The PDK used here is ASAP7 with modified .lib files: the timing, capacitance and power values were changed, while the .lef, .gds and wire RC files are unchanged. All results below are for the modified .lib, and differ from what the original PDK gives.

## src/rtl/io_uart_tx.sv

```systemverilog
// io_uart_tx: IO-mapped 8N1 serial transmitter.
// CPU writes to BASE queue bytes in a small circular FIFO. A sequencer shifts
// each byte out LSB first on TXD. Status at BASE+1 reports {ovf, full, busy}.
module io_uart_tx #(
  parameter logic [7:0] BASE       = 8'hF8,
  parameter int         CLK_DIV    = 434,
  parameter int         DEPTH_LOG2 = 2
) (
  input  logic       Clock,
  input  logic       Reset,
  input  logic [7:0] addr,
  input  logic       WE,
  input  logic       RE,
  input  logic [7:0] Din,
  output logic [7:0] Dout,
  output logic       TXD,
  output logic       busy
);

  localparam int               PTR_W     = DEPTH_LOG2;
  localparam int               CNT_W     = DEPTH_LOG2 + 1;
  localparam int               DEPTH     = 1 << DEPTH_LOG2;
  localparam logic [CNT_W-1:0] DEPTH_CNT = CNT_W'(DEPTH);
  localparam logic [CNT_W-1:0] CNT_ZERO  = {CNT_W{1'b0}};
  localparam logic [7:0]       STAT_ADDR = BASE + 8'd1;
  localparam logic [15:0]      BAUD_LAST = 16'(CLK_DIV - 1);

  typedef enum logic [1:0] {
    ST_IDLE  = 2'd0,
    ST_START = 2'd1,
    ST_DATA  = 2'd2,
    ST_STOP  = 2'd3
  } state_e;

  state_e           state_q, state_d;
  logic [15:0]      baud_q, baud_d;
  logic [2:0]       bit_idx_q, bit_idx_d;
  logic [7:0]       shift_q, shift_d;
  logic             txd_q, txd_d;
  logic [PTR_W-1:0] wr_ptr_q, wr_ptr_d;
  logic [PTR_W-1:0] rd_ptr_q, rd_ptr_d;
  logic [CNT_W-1:0] count_q, count_d;
  logic             ovf_q, ovf_d;
  logic [7:0]       mem_q [DEPTH];

  logic push_req_s;
  logic push_acc_s;
  logic drop_s;
  logic stat_rd_s;
  logic pop_s;
  logic full_s;
  logic nonempty_s;
  logic baud_end_s;

  // Decode bus strobes and derive FIFO occupancy flags from the current count.
  always_comb begin
    push_req_s = WE && (addr == BASE);
    stat_rd_s  = RE && (addr == STAT_ADDR);
    full_s     = (count_q == DEPTH_CNT);
    nonempty_s = (count_q != CNT_ZERO);
    push_acc_s = push_req_s && !full_s;
    drop_s     = push_req_s && full_s;
    baud_end_s = (baud_q == BAUD_LAST);
  end

  // Transmit sequencer: next state, baud counter, shift register and pops.
  always_comb begin
    state_d   = state_q;
    baud_d    = baud_q + 16'd1;
    bit_idx_d = bit_idx_q;
    shift_d   = shift_q;
    pop_s     = 1'b0;
    case (state_q)
      ST_IDLE: begin
        baud_d = 16'd0;
        if (nonempty_s) begin
          pop_s     = 1'b1;
          shift_d   = mem_q[rd_ptr_q];
          bit_idx_d = 3'd0;
          state_d   = ST_START;
        end else begin
          state_d = ST_IDLE;
        end
      end
      ST_START: begin
        if (baud_end_s) begin
          baud_d  = 16'd0;
          state_d = ST_DATA;
        end else begin
          state_d = ST_START;
        end
      end
      ST_DATA: begin
        if (baud_end_s) begin
          baud_d    = 16'd0;
          shift_d   = {1'b0, shift_q[7:1]};
          bit_idx_d = bit_idx_q + 3'd1;
          if (bit_idx_q == 3'd7) begin
            state_d = ST_STOP;
          end else begin
            state_d = ST_DATA;
          end
        end else begin
          state_d = ST_DATA;
        end
      end
      ST_STOP: begin
        if (baud_end_s) begin
          baud_d = 16'd0;
          // A queued byte starts immediately so frames run with no idle gap.
          if (nonempty_s) begin
            pop_s     = 1'b1;
            shift_d   = mem_q[rd_ptr_q];
            bit_idx_d = 3'd0;
            state_d   = ST_START;
          end else begin
            state_d = ST_IDLE;
          end
        end else begin
          state_d = ST_STOP;
        end
      end
      default: begin
        baud_d  = 16'd0;
        state_d = ST_IDLE;
      end
    endcase
  end

  // Line level for the coming cycle, taken from the next state so TXD is a pure flop.
  always_comb begin
    case (state_d)
      ST_START: txd_d = 1'b0;
      ST_DATA:  txd_d = shift_d[0];
      ST_STOP:  txd_d = 1'b1;
      ST_IDLE:  txd_d = 1'b1;
      default:  txd_d = 1'b1;
    endcase
  end

  // FIFO pointer/count bookkeeping and the sticky overflow flag.
  always_comb begin
    if (push_acc_s) begin
      wr_ptr_d = wr_ptr_q + PTR_W'(1);
    end else begin
      wr_ptr_d = wr_ptr_q;
    end
    if (pop_s) begin
      rd_ptr_d = rd_ptr_q + PTR_W'(1);
    end else begin
      rd_ptr_d = rd_ptr_q;
    end
    case ({push_acc_s, pop_s})
      2'b10:   count_d = count_q + CNT_W'(1);
      2'b01:   count_d = count_q - CNT_W'(1);
      default: count_d = count_q;
    endcase
    // A drop wins over a same-cycle status read so the event is never lost.
    if (drop_s) begin
      ovf_d = 1'b1;
    end else if (stat_rd_s) begin
      ovf_d = 1'b0;
    end else begin
      ovf_d = ovf_q;
    end
  end

  // Register all control state; reset truncates any frame and idles the line.
  always_ff @(posedge Clock) begin
    if (Reset) begin
      state_q   <= ST_IDLE;
      baud_q    <= 16'd0;
      bit_idx_q <= 3'd0;
      shift_q   <= 8'h00;
      txd_q     <= 1'b1;
      wr_ptr_q  <= {PTR_W{1'b0}};
      rd_ptr_q  <= {PTR_W{1'b0}};
      count_q   <= CNT_ZERO;
      ovf_q     <= 1'b0;
    end else begin
      state_q   <= state_d;
      baud_q    <= baud_d;
      bit_idx_q <= bit_idx_d;
      shift_q   <= shift_d;
      txd_q     <= txd_d;
      wr_ptr_q  <= wr_ptr_d;
      rd_ptr_q  <= rd_ptr_d;
      count_q   <= count_d;
      ovf_q     <= ovf_d;
    end
  end

  // FIFO storage: written only on accepted pushes; contents need no reset.
  always_ff @(posedge Clock) begin
    if (push_acc_s && !Reset) begin
      mem_q[wr_ptr_q] <= Din;
    end else begin
      mem_q[wr_ptr_q] <= mem_q[wr_ptr_q];
    end
  end

  // Outputs: busy and the status read are decoded from registered state.
  always_comb begin
    TXD  = txd_q;
    busy = (state_q != ST_IDLE) || nonempty_s;
    if (stat_rd_s) begin
      Dout = {5'b00000, ovf_q, full_s, busy};
    end else begin
      Dout = 8'h00;
    end
  end

endmodule
```

## config.mk

```make
export PLATFORM = asap7
export DESIGN_NAME = io_uart_tx
export DESIGN_NICKNAME = d
export VERILOG_FILES = /design/src/rtl/io_uart_tx.sv
export SDC_FILE = /design/constraint.sdc
export NUM_CORES = 1
export LEC_CHECK = 0
export BUFFER_PORTS_ARGS = -buffer_cell BUFx3_ASAP7_75t_R
export CORE_ASPECT_RATIO = 0.7
export CORE_MARGIN = 0.5
export CORE_UTILIZATION = 43
export CORNER = TC
export CTS_BUF_LIST = BUFx2_ASAP7_75t_R
export DETAILED_ROUTE_END_ITERATION = 10
export HOLD_SLACK_MARGIN = 15.0
export SYNTH_ARGS = -nofsm -noshare
export SYNTH_HDL_FRONTEND = slang
export SYNTH_SLANG_ARGS = --single-unit
export TC_NLDM_LIB_FILES = /design/modified/asap7sc7p5t_AO_RVT_TT_nldm_211120.lib /design/modified/asap7sc7p5t_INVBUF_RVT_TT_nldm_220122.lib /design/modified/asap7sc7p5t_OA_RVT_TT_nldm_211120.lib /design/modified/asap7sc7p5t_SIMPLE_RVT_TT_nldm_211120.lib /design/modified/asap7sc7p5t_SEQ_RVT_TT_nldm_220123.lib
```

## constraint.sdc

```tcl
# times in ps, capacitances in fF
create_clock -name Clock -period 830 [get_ports Clock]
set_input_delay 124.5 -clock Clock [delete_from_list [all_inputs] [get_ports Clock]]
set_output_delay 124.5 -clock Clock [all_outputs]
set_load 5 [all_outputs]
```

## asap7_excerpts/config.mk

```make
# Some lines of asap7/config.mk
# A value set with ?= is a default, which the design's own settings replace.
export DONT_USE_CELLS          = *x1p*_ASAP7* *xp*_ASAP7*
export DONT_USE_CELLS          += SDF* ICG*
export IO_PLACER_H             ?= M4
export IO_PLACER_V             ?= M5
export PLACE_DENSITY ?= 0.60
export MIN_ROUTING_LAYER       ?= M2
export MIN_CLK_ROUTING_LAYER   ?= M4
export MAX_ROUTING_LAYER       ?= M7
```

## asap7_excerpts/tech.lef

```lef
# Some lines of asap7/lef/asap7_tech_1x_201209.lef
LAYER M2
  TYPE ROUTING ;
  DIRECTION HORIZONTAL ;
  WIDTH 0.018 ;
  PITCH 0.045 0.036 ;
END M2
LAYER M3
  TYPE ROUTING ;
  DIRECTION VERTICAL ;
  PITCH 0.036 ;
  WIDTH 0.018 ;
END M3
LAYER M4
  TYPE ROUTING ;
  DIRECTION HORIZONTAL ;
  PITCH 0.048 ;
  WIDTH 0.024 ;
END M4
LAYER M5
  TYPE ROUTING ;
  DIRECTION VERTICAL ;
  PITCH 0.048 ;
  WIDTH 0.024 ;
END M5
LAYER M6
  TYPE ROUTING ;
  DIRECTION HORIZONTAL ;
  PITCH 0.064 ;
  WIDTH 0.032 ;
END M6
LAYER M7
  TYPE ROUTING ;
  DIRECTION VERTICAL ;
  PITCH 0.064 ;
  WIDTH 0.032 ;
  TYPE ROUTING ;
  DIRECTION VERTICAL ;
END M7
# Some lines of asap7/lef/asap7sc7p5t_28_R_1x_220121a.lef
SITE asap7sc7p5t
  CLASS CORE ;
  SIZE 0.054 BY 0.270 ;
END asap7sc7p5t
```

## asap7_excerpts/setRC.tcl

```tcl
# Some lines of asap7/setRC.tcl
# Resistance in kohm and capacitance in fF, per um of wire. Final timing uses extracted values instead.
set_layer_rc -layer M2 -resistance 4.62311E-02 -capacitance 1.84542E-01
set_layer_rc -layer M3 -resistance 3.63251E-02 -capacitance 1.53955E-01
set_layer_rc -layer M4 -resistance 2.03083E-02 -capacitance 1.89434E-01
set_layer_rc -layer M5 -resistance 1.93005E-02 -capacitance 1.71593E-01
set_layer_rc -layer M6 -resistance 1.18619E-02 -capacitance 1.76146E-01
set_layer_rc -layer M7 -resistance 1.25311E-02 -capacitance 1.47030E-01
set_wire_rc -signal -resistance 3.23151E-02 -capacitance 1.73323E-01
set_wire_rc -clock -resistance 5.13971E-02 -capacitance 1.44549E-01
```

## asap7_excerpts/modified/cells.lib

```liberty
/* modified .lib: these are not the original PDK's values */
/* An excerpt, not the whole library; the values are the modified ones that the flow read. Cells:
   for some kinds of gate, the type with the most instances after synthesis of run 1. It also covers
   part of the worst setup path after synthesis of run 1. Some of that path's arcs have their delay
   table, with only the index points near the path's slews and loads. Where several tables fit an
   arc's edges, the slowest sets its delay; tables that set no delay on this path are left out.
   Further tables are examples, with their first few index points only. All files have the units and
   conditions of the first. Other cells, attributes and tables are omitted. */
/* /design/modified/asap7sc7p5t_AO_RVT_TT_nldm_211120.lib (modified) */
library (asap7sc7p5t_AO_RVT_TT_nldm_211120) {
  delay_model : table_lookup;
  capacitive_load_unit (1,ff);
  leakage_power_unit : "1pW";
  time_unit : "1ps";
  voltage_unit : "1V";
  input_threshold_pct_fall : 50;
  input_threshold_pct_rise : 50;
  nom_voltage : 0.7;
  output_threshold_pct_fall : 50;
  output_threshold_pct_rise : 50;
  slew_lower_threshold_pct_fall : 10;
  slew_lower_threshold_pct_rise : 10;
  slew_upper_threshold_pct_fall : 90;
  slew_upper_threshold_pct_rise : 90;
  lu_table_template (delay_template_7x7_x1) {
    variable_1 : input_net_transition;
    variable_2 : total_output_net_capacitance;
  }
  cell (AO21x1_ASAP7_75t_R) {
    area : 0.08748;
    leakage_power () {
      value : 209.906;
    }
    pin (Y) {
      direction : output;
      function : "(A1 * A2) + (B)";
      timing () {
        related_pin : "A1";
        timing_sense : positive_unate;
        timing_type : combinational;
        cell_rise (delay_template_7x7_x1) {
          index_1 ("5, 10, 20");
          index_2 ("0.72, 1.44");
          values ( \
            "21.877, 26.171", \
            "23.3307, 27.6225", \
            "26.0009, 30.2973" \
          );
        }
      }
    }
    pin (A1) {
      direction : input;
      capacitance : 0.567145;
    }
    pin (A2) {
      direction : input;
      capacitance : 0.58142;
    }
    pin (B) {
      direction : input;
      capacitance : 0.582152;
    }
  }
}
/* /design/modified/asap7sc7p5t_INVBUF_RVT_TT_nldm_220122.lib (modified) */
library (asap7sc7p5t_INVBUF_RVT_TT_nldm_211120) {
  lu_table_template (delay_template_7x7_x1) {
    variable_1 : input_net_transition;
    variable_2 : total_output_net_capacitance;
  }
  cell (BUFx2_ASAP7_75t_R) {
    area : 0.0729;
    leakage_power () {
      value : 204.639;
    }
    pin (Y) {
      direction : output;
      function : "A";
      timing () {
        related_pin : "A";
        timing_sense : positive_unate;
        timing_type : combinational;
        cell_fall (delay_template_7x7_x1) {
          index_1 ("20, 40");
          index_2 ("2.88, 5.76, 11.52");
          values ( \
            "39.9605, 47.7031, 62.2763", \
            "49.7982, 57.6715, 72.1509" \
          );
        }
      }
    }
    pin (A) {
      direction : input;
      capacitance : 0.641135;
    }
  }
  cell (INVx1_ASAP7_75t_R) {
    area : 0.04374;
    leakage_power () {
      value : 52.182;
    }
    pin (Y) {
      direction : output;
      function : "!A";
      timing () {
        related_pin : "A";
        timing_sense : negative_unate;
        timing_type : combinational;
        cell_rise (delay_template_7x7_x1) {
          index_1 ("5, 10");
          index_2 ("0.72, 1.44, 2.88");
          values ( \
            "7.52879, 10.727, 16.9773", \
            "9.4823, 12.6613, 18.8711" \
          );
        }
      }
    }
    pin (A) {
      direction : input;
      capacitance : 0.781109;
    }
  }
}
/* /design/modified/asap7sc7p5t_OA_RVT_TT_nldm_211120.lib (modified) */
library (asap7sc7p5t_OA_RVT_TT_nldm_211120) {
  lu_table_template (delay_template_7x7_x1) {
    variable_1 : input_net_transition;
    variable_2 : total_output_net_capacitance;
  }
  power_lut_template (power_template_7x7_x1) {
    variable_1 : input_transition_time;
    variable_2 : total_output_net_capacitance;
  }
  cell (OA21x2_ASAP7_75t_R) {
    area : 0.10206;
    leakage_power () {
      value : 311.188;
    }
    pin (Y) {
      direction : output;
      function : "(A1 * B) + (A2 * B)";
      timing () {
        related_pin : "B";
        timing_sense : positive_unate;
        timing_type : combinational;
        when : "(A1 * !A2)";
        cell_rise (delay_template_7x7_x1) {
          index_1 ("5, 10, 20");
          index_2 ("1.44, 2.88");
          values ( \
            "18.088, 21.1405", \
            "19.0432, 22.0943", \
            "20.9429, 23.9891" \
          );
        }
      }
      internal_power () {
        related_pin : "B";
        when : "(!A1 * A2)";
        rise_power (power_template_7x7_x1) {
          index_1 ("5, 10, 20");
          index_2 ("1.44, 2.88");
          values ( \
            "0.157901, 0.165532", \
            "0.154535, 0.161936", \
            "0.150731, 0.154157" \
          );
        }
      }
    }
    pin (A1) {
      direction : input;
      capacitance : 0.626793;
    }
    pin (A2) {
      direction : input;
      capacitance : 0.660927;
    }
    pin (B) {
      direction : input;
      capacitance : 0.647099;
    }
  }
}
/* /design/modified/asap7sc7p5t_SIMPLE_RVT_TT_nldm_211120.lib (modified) */
library (asap7sc7p5t_SIMPLE_RVT_TT_nldm_211120) {
  lu_table_template (delay_template_7x7_x1) {
    variable_1 : input_net_transition;
    variable_2 : total_output_net_capacitance;
  }
  power_lut_template (power_template_7x7_x1) {
    variable_1 : input_transition_time;
    variable_2 : total_output_net_capacitance;
  }
  cell (AND3x1_ASAP7_75t_R) {
    area : 0.08748;
    leakage_power () {
      value : 93.7068;
    }
    pin (Y) {
      direction : output;
      function : "(A * B * C)";
    }
    pin (A) {
      direction : input;
      capacitance : 0.53078;
    }
    pin (B) {
      direction : input;
      capacitance : 0.497714;
    }
    pin (C) {
      direction : input;
      capacitance : 0.497061;
    }
  }
  cell (AND5x1_ASAP7_75t_R) {
    area : 0.11664;
    pin (Y) {
      direction : output;
      function : "(A * B * C * D * E)";
      timing () {
        related_pin : "E";
        timing_sense : positive_unate;
        timing_type : combinational;
        cell_rise (delay_template_7x7_x1) {
          index_1 ("10, 20");
          index_2 ("5.76, 11.52");
          values ( \
            "78.2535, 108.153", \
            "80.2747, 110.164" \
          );
        }
      }
    }
    pin (A) {
      direction : input;
      capacitance : 0.463909;
    }
    pin (B) {
      direction : input;
      capacitance : 0.420896;
    }
    pin (C) {
      direction : input;
      capacitance : 0.420061;
    }
    pin (D) {
      direction : input;
      capacitance : 0.421356;
    }
    pin (E) {
      direction : input;
      capacitance : 0.454522;
    }
  }
  cell (NAND2x1_ASAP7_75t_R) {
    area : 0.08748;
    leakage_power () {
      value : 122.256;
    }
    pin (Y) {
      direction : output;
      function : "(!A) + (!B)";
      timing () {
        related_pin : "B";
        timing_sense : negative_unate;
        timing_type : combinational;
        cell_rise (delay_template_7x7_x1) {
          index_1 ("20, 40, 80");
          index_2 ("0.72, 1.44");
          values ( \
            "13.7077, 17.2833", \
            "18.3092, 23.1877", \
            "24.8773, 31.6174" \
          );
        }
      }
      internal_power () {
        related_pin : "B";
        rise_power (power_template_7x7_x1) {
          index_1 ("5, 10");
          index_2 ("0.72, 1.44, 2.88");
          values ( \
            "0.211346, 0.219753, 0.226562", \
            "0.203031, 0.209618, 0.217237" \
          );
        }
      }
    }
    pin (A) {
      direction : input;
      capacitance : 1.00008;
    }
    pin (B) {
      direction : input;
      capacitance : 1.00023;
    }
  }
  cell (NOR2x1_ASAP7_75t_R) {
    area : 0.08748;
    leakage_power () {
      value : 123.094;
    }
    pin (Y) {
      direction : output;
      function : "(!A * !B)";
      timing () {
        related_pin : "A";
        timing_sense : negative_unate;
        timing_type : combinational;
        cell_rise (delay_template_7x7_x1) {
          index_1 ("5, 10");
          index_2 ("0.72, 1.44");
          values ( \
            "7.78677, 10.1407", \
            "9.04829, 11.4208" \
          );
        }
      }
    }
    pin (A) {
      direction : input;
      capacitance : 1.19162;
    }
    pin (B) {
      direction : input;
      capacitance : 1.21044;
    }
  }
  cell (OR3x1_ASAP7_75t_R) {
    area : 0.08748;
    leakage_power () {
      value : 167.937;
    }
    pin (Y) {
      direction : output;
      function : "(A) + (B) + (C)";
    }
    pin (A) {
      direction : input;
      capacitance : 0.668405;
    }
    pin (B) {
      direction : input;
      capacitance : 0.62496;
    }
    pin (C) {
      direction : input;
      capacitance : 0.625283;
    }
  }
  cell (OR4x1_ASAP7_75t_R) {
    area : 0.10206;
    pin (Y) {
      direction : output;
      function : "(A) + (B) + (C) + (D)";
      timing () {
        related_pin : "D";
        timing_sense : positive_unate;
        timing_type : combinational;
        cell_fall (delay_template_7x7_x1) {
          index_1 ("20, 40");
          index_2 ("0.72, 1.44, 2.88");
          values ( \
            "62.0919, 68.4961, 78.8537", \
            "67.4491, 73.8346, 84.1398" \
          );
        }
      }
    }
    pin (A) {
      direction : input;
      capacitance : 0.673678;
    }
    pin (B) {
      direction : input;
      capacitance : 0.623596;
    }
    pin (C) {
      direction : input;
      capacitance : 0.618988;
    }
    pin (D) {
      direction : input;
      capacitance : 0.640972;
    }
  }
  cell (TIELOx1_ASAP7_75t_R) {
    area : 0.04374;
    leakage_power () {
      value : 1.60592;
    }
    pin (L) {
      direction : output;
      function : "0";
    }
  }
  cell (XOR2x2_ASAP7_75t_R) {
    area : 0.16038;
    leakage_power () {
      value : 421.159;
    }
    pin (Y) {
      direction : output;
      function : "(A * !B) + (!A * B)";
      timing () {
        related_pin : "A";
        timing_sense : positive_unate;
        timing_type : combinational;
        when : "!B";
        cell_rise (delay_template_7x7_x1) {
          index_1 ("5, 10, 20");
          index_2 ("1.44, 2.88, 5.76");
          values ( \
            "29.7885, 34.8405, 43.4988", \
            "31.3485, 36.397, 45.0552", \
            "34.241, 39.266, 47.894" \
          );
        }
      }
    }
    pin (A) {
      direction : input;
      capacitance : 0.84717;
    }
    pin (B) {
      direction : input;
      capacitance : 0.894269;
    }
  }
}
/* /design/modified/asap7sc7p5t_SEQ_RVT_TT_nldm_220123.lib (modified) */
library (asap7sc7p5t_SEQ_RVT_TT_nldm_220123) {
  lu_table_template (delay_template_7x7) {
    variable_1 : input_net_transition;
    variable_2 : total_output_net_capacitance;
  }
  power_lut_template (passive_power_template_7x1) {
    variable_1 : input_transition_time;
  }
  cell (DFFHQNx1_ASAP7_75t_R) {
    area : 0.2916;
    leakage_power () {
      value : 204.466;
    }
    pin (QN) {
      direction : output;
      function : "IQN";
      timing () {
        related_pin : "CLK";
        timing_sense : non_unate;
        timing_type : rising_edge;
        cell_rise (delay_template_7x7) {
          index_1 ("5, 10, 20");
          index_2 ("0.72, 1.44");
          values ( \
            "41.7282, 46.0651", \
            "43.2641, 47.6058", \
            "46.1639, 50.507" \
          );
        }
      }
    }
    pin (CLK) {
      direction : input;
      capacitance : 0.446252;
      internal_power () {
        when : "(!D * !QN)";
        fall_power (passive_power_template_7x1) {
          index_1 ("5, 10, 20");
          values ( \
            "0.418901, 0.416396, 0.412089" \
          );
        }
      }
    }
    pin (D) {
      direction : input;
      capacitance : 0.525293;
    }
    ff (IQN,IQNN) {
      clocked_on : "CLK";
      next_state : "!D";
    }
  }
}
```

Results with the modified .lib:
# The excerpt's cells in the synthesized netlist of run 1

Instances and area:

| cell                          | count | area of all instances (sq um) |
|---|---|---|
| DFFHQNx1                      | 72    | 20.995 |
| NAND2x1                       | 55    | 4.811 |
| INVx1                         | 44    | 1.925 |
| OA21x2                        | 36    | 3.674 |
| AND3x1                        | 25    | 2.187 |
| BUFx2                         | 25    | 1.822 |
| AO21x1                        | 21    | 1.837 |
| OR3x1                         | 16    | 1.400 |
| NOR2x1                        | 14    | 1.225 |
| OR4x1                         | 9     | 0.919 |
| XOR2x2                        | 4     | 0.642 |
| AND5x1                        | 4     | 0.467 |
| TIELOx1                       | 1     | 0.044 |
| types not in the excerpt (18) | 85    | 10.293 |
| all cells                     | 411   | 52.240 |

# Cell delays on the worst setup path before layout of run 1

Ideal clock, no wire load.

Kind: input port to flip-flop
Arrival at the input port: 124.5 ps

Arc by arc:

| cell    | pins   | edges        | slew at the input (ps) | load (fF) | cell delay (ps) |
|---|---|---|---|---|---|
| AND3x1  | C -> Y | rise -> rise | 0.0                    | 0.91      | 29.6 |
| AND5x1  | E -> Y | rise -> rise | 18.3                   | 3.42      | 67.8 |
| NAND2x1 | B -> Y | rise -> fall | 50.0                   | 3.83      | 29.2 |
| OR4x1   | D -> Y | fall -> fall | 36.2                   | 0.64      | 65.7 |
| BUFx2   | A -> Y | fall -> fall | 21.8                   | 6.64      | 50.9 |
| BUFx2   | A -> Y | fall -> fall | 39.7                   | 7.29      | 61.4 |
| NAND2x1 | B -> Y | fall -> rise | 43.4                   | 0.65      | 18.4 |
| OA21x2  | B -> Y | rise -> rise | 19.5                   | 0.53      | 18.9 |

Arrival: 466.3 ps
Data required time: 815.4 ps
Path slack: 349.1 ps

Results with the modified .lib:
==> flow_summary_export.csv, run 1 <==
group,metric,value,unit
worst_setup_path,crit_path_max_incr_delay,94,ps
worst_setup_path,cpMaxStageDelayCell,"AND3x1",
worst_setup_path,critPathBufInv,1,
status,status,"finished, final reports clean",
worst_setup_path,crit-reg2reg-launch,"baud_q[0]$_SDFF_PP0_",
worst_setup_path,reg2reg_slack,330,ps
synthesis,synth_most_common_cell,"DFFHQNx1",
drt,drt_iter0_markers,101,
grt,grt_max_degree,29,
synthesis,synth_top_flop_cell,"DFFHQNx1",
drt,drcViolationCount,0,
finish,area_growth,6.81,%
worst_setup_path,crit_family,"simple AND/OR/NAND/NOR gates",
worst_setup_path,crit_fanout,10,
finish,layoutNonFillerInstCount,498,
clock_tree,tritoncts,"done",
drt,first_pass_iters,4,
clock_tree,insertion_delay,109,ps
hold_path,hold_path.class,"in2reg",
timing,setup_viol,0,
finish,finalNetCount,445,
worst_setup_path,start_kind,"flip-flop",
grt,grt_pass1_wl,1.48,mm
drt,final_antenna_net_count,0,
synthesis,synthTopCellsByArea,"DFFHQNx1, NAND2x1, OA21x2",
synthesis,yosysSeqAreaShare,0.402,
run,maxCapViolCount,0,
timing,skew,12.2,ps
synthesis,synth_top_area_share,0.402,
pwr,vdd_drop_max,1.27,mV
synthesis,synth_cell_type_count,31,
clock_tree,cts_setup_buffers,0,
worst_setup_path,path_class,"reg2out",
timing,slew_headroom,0.261,
worst_setup_path,end_kind,"primary output",
grt,grt_pass1_vias,3222,
synthesis,synthArstFlopShare,0,
timing,fin_setup_tns,0,ps
clock_tree,cts_buffers,9,
finish,drive_gt1_frac,0.312,
drt,drt_wl_total,907,µm
synthesis,netlist_area,52.2,µm²
hold_path,holdPathStages,2,
worst_setup_path,crit_required,706,ps
synthesis,ys.warnings.count,1,
timing,tightest_slew,237,ps
grt,grt_overflow,0,
worst_setup_path,r2r_end,"baud_q[15]$_SDFF_PP0_",
timing,max_freq,1990,MHz
worst_setup_path,worstSetupEndpoint,"Dout[0]",
timing,rsz0062_at_grt,"no",
synthesis,avgSynthCellArea,0.127,µm²
clock_tree,cts.clk_slew.worst_paths,57,ps
worst_setup_path,rr_worst_depth,6,
placement,dp_cells,482,
clock_tree,root_buffer,"BUFx2",
pwr,p_per_area,4710,nW/µm²
worst_setup_path,worstPathArrival,379,ps
placement,port_buffers,24,
timing,period_needed,503,ps
grt,track_usage,0.0817,
synthesis,synth-seq-cells,72,
drt,vias,3527,
synthesis,yosys.area.top_type,"DFFHQNx1",
placement,gp_congestion,0.561,
timing,drv_slew,0,
clock_tree,htreeDepth,3,
pwr,leakage,65.7,nW
worst_setup_path,cp.depth,4,
clock_tree,cts_resized,0,
clock_tree,cts.sinks,72,
drt,viasPerCell,7.08,
synthesis,synthCells,411,
die,dieHeight,10.2,µm
clock_tree,cts.path.max_buffers,2,
clock_tree,cts_hold_buf,0,
die,core-area,120,µm²
finish,diodes,0,
timing,finalCritPeriodShare,0.606,
finish,num-fill-cells,644,
die,ios,30,
placement,hpwl,641,µm
timing,hold_viol,0,
die,die_w,14.2,µm
synthesis,yosys-top-cells-count,"DFFHQNx1, NAND2x1, INVx1",
die,start_util,0.434,
worst_setup_path,cp_cell_sequence,"AND3x1 -> NAND2x1 -> AND2x2 -> BUFx3",
drt,detail_route.wl_per_cell,1.82,µm
die,fp-row-count,34,
die,die-area,145,µm²
worst_setup_path,startpoint,"count_q[0]$_SDFFE_PP0P_",
cell type report:
class	instances	area, µm²	share of cell area
clock inverter	7	0.467	0.00836
tap	68	1.98	0.0355
tie	5	0.219	0.00392
inverter	44	1.92	0.0345
sequential	72	21.0	0.376
timing repair buffer	24	2.10	0.0376
clock buffer	9	0.656	0.0118
multi-input combinational	269	27.5	0.492
sequential cells by signal (all words and copies together) (netlist names), named ones only:
register / cells
bit_idx_q: 3
ovf_q: 1
shift_q: 8
count_q: 3
wr_ptr_q: 2
state_q: 2
rd_ptr_q: 2
TXD: 1
mem_q: 32
baud_q: 16
metrics by stage:
stage / cell area [µm²] / utilization / hold slack [ps] / power (mW) / worst slack (ps)
after floorplan: 52.4 / - / 56.6 / 0.201 / 349
after global placement: 54.7 / 0.454 / 58.1 / 0.214 / 318
after detailed placement: 54.7 / 0.454 / 58.1 / 0.214 / 314
after CTS: 55.8 / 0.463 / 35.4 / 0.265 / 322
after global routing: 55.8 / 0.463 / 29.0 / 0.274 / 307
final: 55.8 / 0.463 / 40.3 / 0.263 / 327
placed cells by master (no fill, tap or decap), types with 16 or more instances in the layout:
cell      instances
AND3x1           25
DFFHQNx1         72
NAND2x1          55
OA21x2           36
OR3x1            16
AO21x1           21
AND2x2           18
INVx1            44
OA211x2          22
BUFx3            24
metal layers:
layer	share of wire	vias to the layer above	global-route usage	routed length [µm]
M1	-	1428	-	-
M2	0.48	1928	0.213	435
M3	0.42	150	0.143	385
M4	0.079	21	0.0248	72
M5	0.014	0	0.0199	13
M6	0	0	0	0
M7	0	-	0	0
kinds of logic (layout without fill, tap and decap cells):
kind of cell / Yosys count / in the layout / share of synthesized area
AND/OR/NAND/NOR: 159 / 159 / 0.279
AO/OA/AOI/OAI: 104 / 104 / 0.228
flip-flops: 72 / 72 / 0.402
buffers and inverters: 69 / 84 / 0.0717
XOR/XNOR: 6 / 6 / 0.0187
other: 1 / 5 / 0.000837
report_power, final:
part           internal [mW]  switching (mW)
registers             0.0885          0.0124
clock network         0.0146          0.0379
logic                 0.0564          0.0531
total                  0.159           0.103
how the worst min path moves through the flow:
stage / slack (ps) / end / from
global route: 29 / mem_q[3][4]$_DFFE_PP_ / Din[4]
global placement: 58 / mem_q[1][7]$_DFFE_PP_ / mem_q[1][7]$_DFFE_PP_
detailed placement: 58 / mem_q[1][7]$_DFFE_PP_ / mem_q[1][7]$_DFFE_PP_
CTS: 35 / mem_q[2][2]$_DFFE_PP_ / Din[2]
finish: 40 / mem_q[2][2]$_DFFE_PP_ / Din[2]
floorplan: 57 / mem_q[1][7]$_DFFE_PP_ / mem_q[1][7]$_DFFE_PP_
Power figures use the tool's default switching activity.
==> inputs of run 2 (changes only) <==
clock period = 530 ps   (was 830 ps; I/O delays follow)
Results with the modified .lib:
==> run 2 against run 1 <==
Core utilization grew 0.82 points. Combinational power rose by 58%. Clock power is 41% higher. Via count down 1.4%. Critical path depth increased by 2. Count of clock-buffer cells in the layout stayed put. Total power increased by 54%. Critical path type is now reg2reg.
==> flow_summary_export.csv, run 2 (synthesis gave the netlist of run 1 again) <==
group,metric,value,unit
status,status,"finished, final reports clean",
die,fp-row-count,34,
die,core-area,120,µm²
clock_tree,cts.sinks,72,
worst_setup_path,cp_cell_sequence,"OR5x1 -> OR5x1 -> OR3x1 -> OR3x1 -> XOR2x2 -> AND2x4",
drt,wl_m4,73,µm
pwr,leakage,68.1,nW
timing,drv_slew,0,
worst_setup_path,path_class,"reg2reg",
timing,finalCritPeriodShare,0.889,
timing,max_freq,2120,MHz
clock_tree,cts_buffers,9,
drt,maxUsedRoutingLayer,"M5",
clock_tree,cts.clk_slew.worst_paths,51,ps
drt,vias,3477,
drt,wl_m3,391,µm
grt,grt_overflow,0,
finish,stdcell_area,56.8,µm²
die,ios,30,
drt,drt_iter0_markers,96,
drt,drcViolationCount,0,
drt,drt_wl_total,887,µm
timing,rsz0062_at_grt,"no",
worst_setup_path,crit_required,623,ps
finish,diodes,0,
die,dieHeight,10.2,µm
clock_tree,insertion_delay,105,ps
clock_tree,cts.path.max_buffers,2,
drt,final_antenna_net_count,0,
timing,tightest_slew,204,ps
placement,placed_area,55.2,µm²
finish,largestRegisters,"mem_q: 32 flops, baud_q: 16 flops, shift_q: 8 flops",
clock_tree,cts_resized,0,
worst_setup_path,crit_path_max_incr_delay,99,ps
clock_tree,root_buffer,"BUFx2",
grt,grt_pass1_wl,1.47,mm
run,maxCapViolCount,0,
pwr,vdd_drop_max,1.71,mV
die,die_w,14.2,µm
die,die-area,145,µm²
drt,viasPerCell,6.80,
placement,pre_cts_ws,64.3,ps
timing,slew_headroom,0.361,
die,start_util,0.434,
finish,layoutNonFillerInstCount,511,
timing,timing.final.ws_setup,59.0,ps
worst_setup_path,cpMaxStageDelayCell,"OR5x1",
worst_setup_path,crit_fanout,7,
finish,final_cell_mix,"DFFHQNx1, NAND2x1, INVx1, OA21x2, BUFx3",
worst_setup_path,start_kind,"flip-flop",
finish,largest_reg_flops,32,
hold_path,hold_path.class,"in2reg",
grt,grt_max_degree,21,
placement,hpwl,619,µm
timing,skew,9.86,ps
placement,dp_cells,488,
timing,hold_viol,0,
clock_tree,htreeDepth,3,
drt,first_pass_iters,4,
placement,gp_congestion,0.557,
placement,port_buffers,24,
clock_tree,cts_setup_buffers,0,
grt,grt_pass1_vias,3199,
worst_setup_path,end_kind,"flip-flop",
clock_tree,tritoncts,"done",
grt,track_usage,0.0808,
timing,setup_viol,0,
finish,final_common_cell,"DFFHQNx1",
pwr,p_per_area,7140,nW/µm²
finish,finalNetCount,460,
finish,top_register,"mem_q",
finish,area_growth,8.71,%
worst_setup_path,worstPathArrival,564,ps
drt,detail_route.wl_per_cell,1.74,µm
drt,wl_m2,411,µm
timing,fin_setup_tns,0,ps
timing,period_needed,471,ps
finish,drive_gt1_frac,0.327,
==> run 2: layout make-up <==
class                   count  area, µm²
fillers                   619       63.7
multi-input cells         269       27.5
flip-flops and latches     72       21.0
repair buffers             39       3.28
well taps                  68       1.98
inverters                  44       1.92
clock buffers               9      0.656
clock inverters             5      0.277
tie cells                   5      0.219
==> run 2: final timing paths <==
check | startpoint | to | slack, ps | depth (start not counted)
hold reg to reg | mem_q[2][0]$_DFFE_PP_ | mem_q[2][0]$_DFFE_PP_ | 56 | 2
hold / removal | Din[1] | mem_q[2][1]$_DFFE_PP_ | 24 | 3
setup reg to reg | baud_q[0]$_SDFF_PP0_ | baud_q[15]$_SDFF_PP0_ | 59 | 6
setup / recovery | baud_q[0]$_SDFF_PP0_ | baud_q[15]$_SDFF_PP0_ | 59 | 6
==> run 2: where the power goes <==
| group | switching (mW) | internal (mW) |
|---|---|---|
| clock network | 0.0535 | 0.0207 |
| logic | 0.0846 | 0.0897 |
| registers | 0.0186 | 0.139 |
| total | 0.157 | 0.249 |
==> run 2: per-stage QoR <==
step	total power [mW]	hold slack, ps	utilization
3_3_place_gp	0.335	58.1	0.458
6_report	0.406	24.4	0.471
3_5_place_dp	0.335	58.1	0.458
4_1_cts	0.408	22.1	0.471
2_1_floorplan	0.314	56.6	-
5_1_grt	0.422	15.1	0.471
==> run 2: worst max-delay path, delay by kind of cell (launching register included) <==
family                    cells  cell delay, ps
DFF                           1              75
and+or+nand+nor               5             335
xor gates and xnor gates      1              49
==> run 2: layer usage <==
metal / track usage / vias to the layer above
M7: 0 / -
M6: 0 / 0
M5: 0.0157 / 0
M4: 0.0298 / 16
M3: 0.147 / 121
M2: 0.202 / 1884
M1: - / 1456
==> run 2: timing repair <==
| item | 4_1_cts | 5_1_grt |
|---|---|---|
| endpoints found under the setup margin | 0 | 0 |
| hold endpoints to repair | 37 | 0 |
| hold buffers | 9 | 0 |
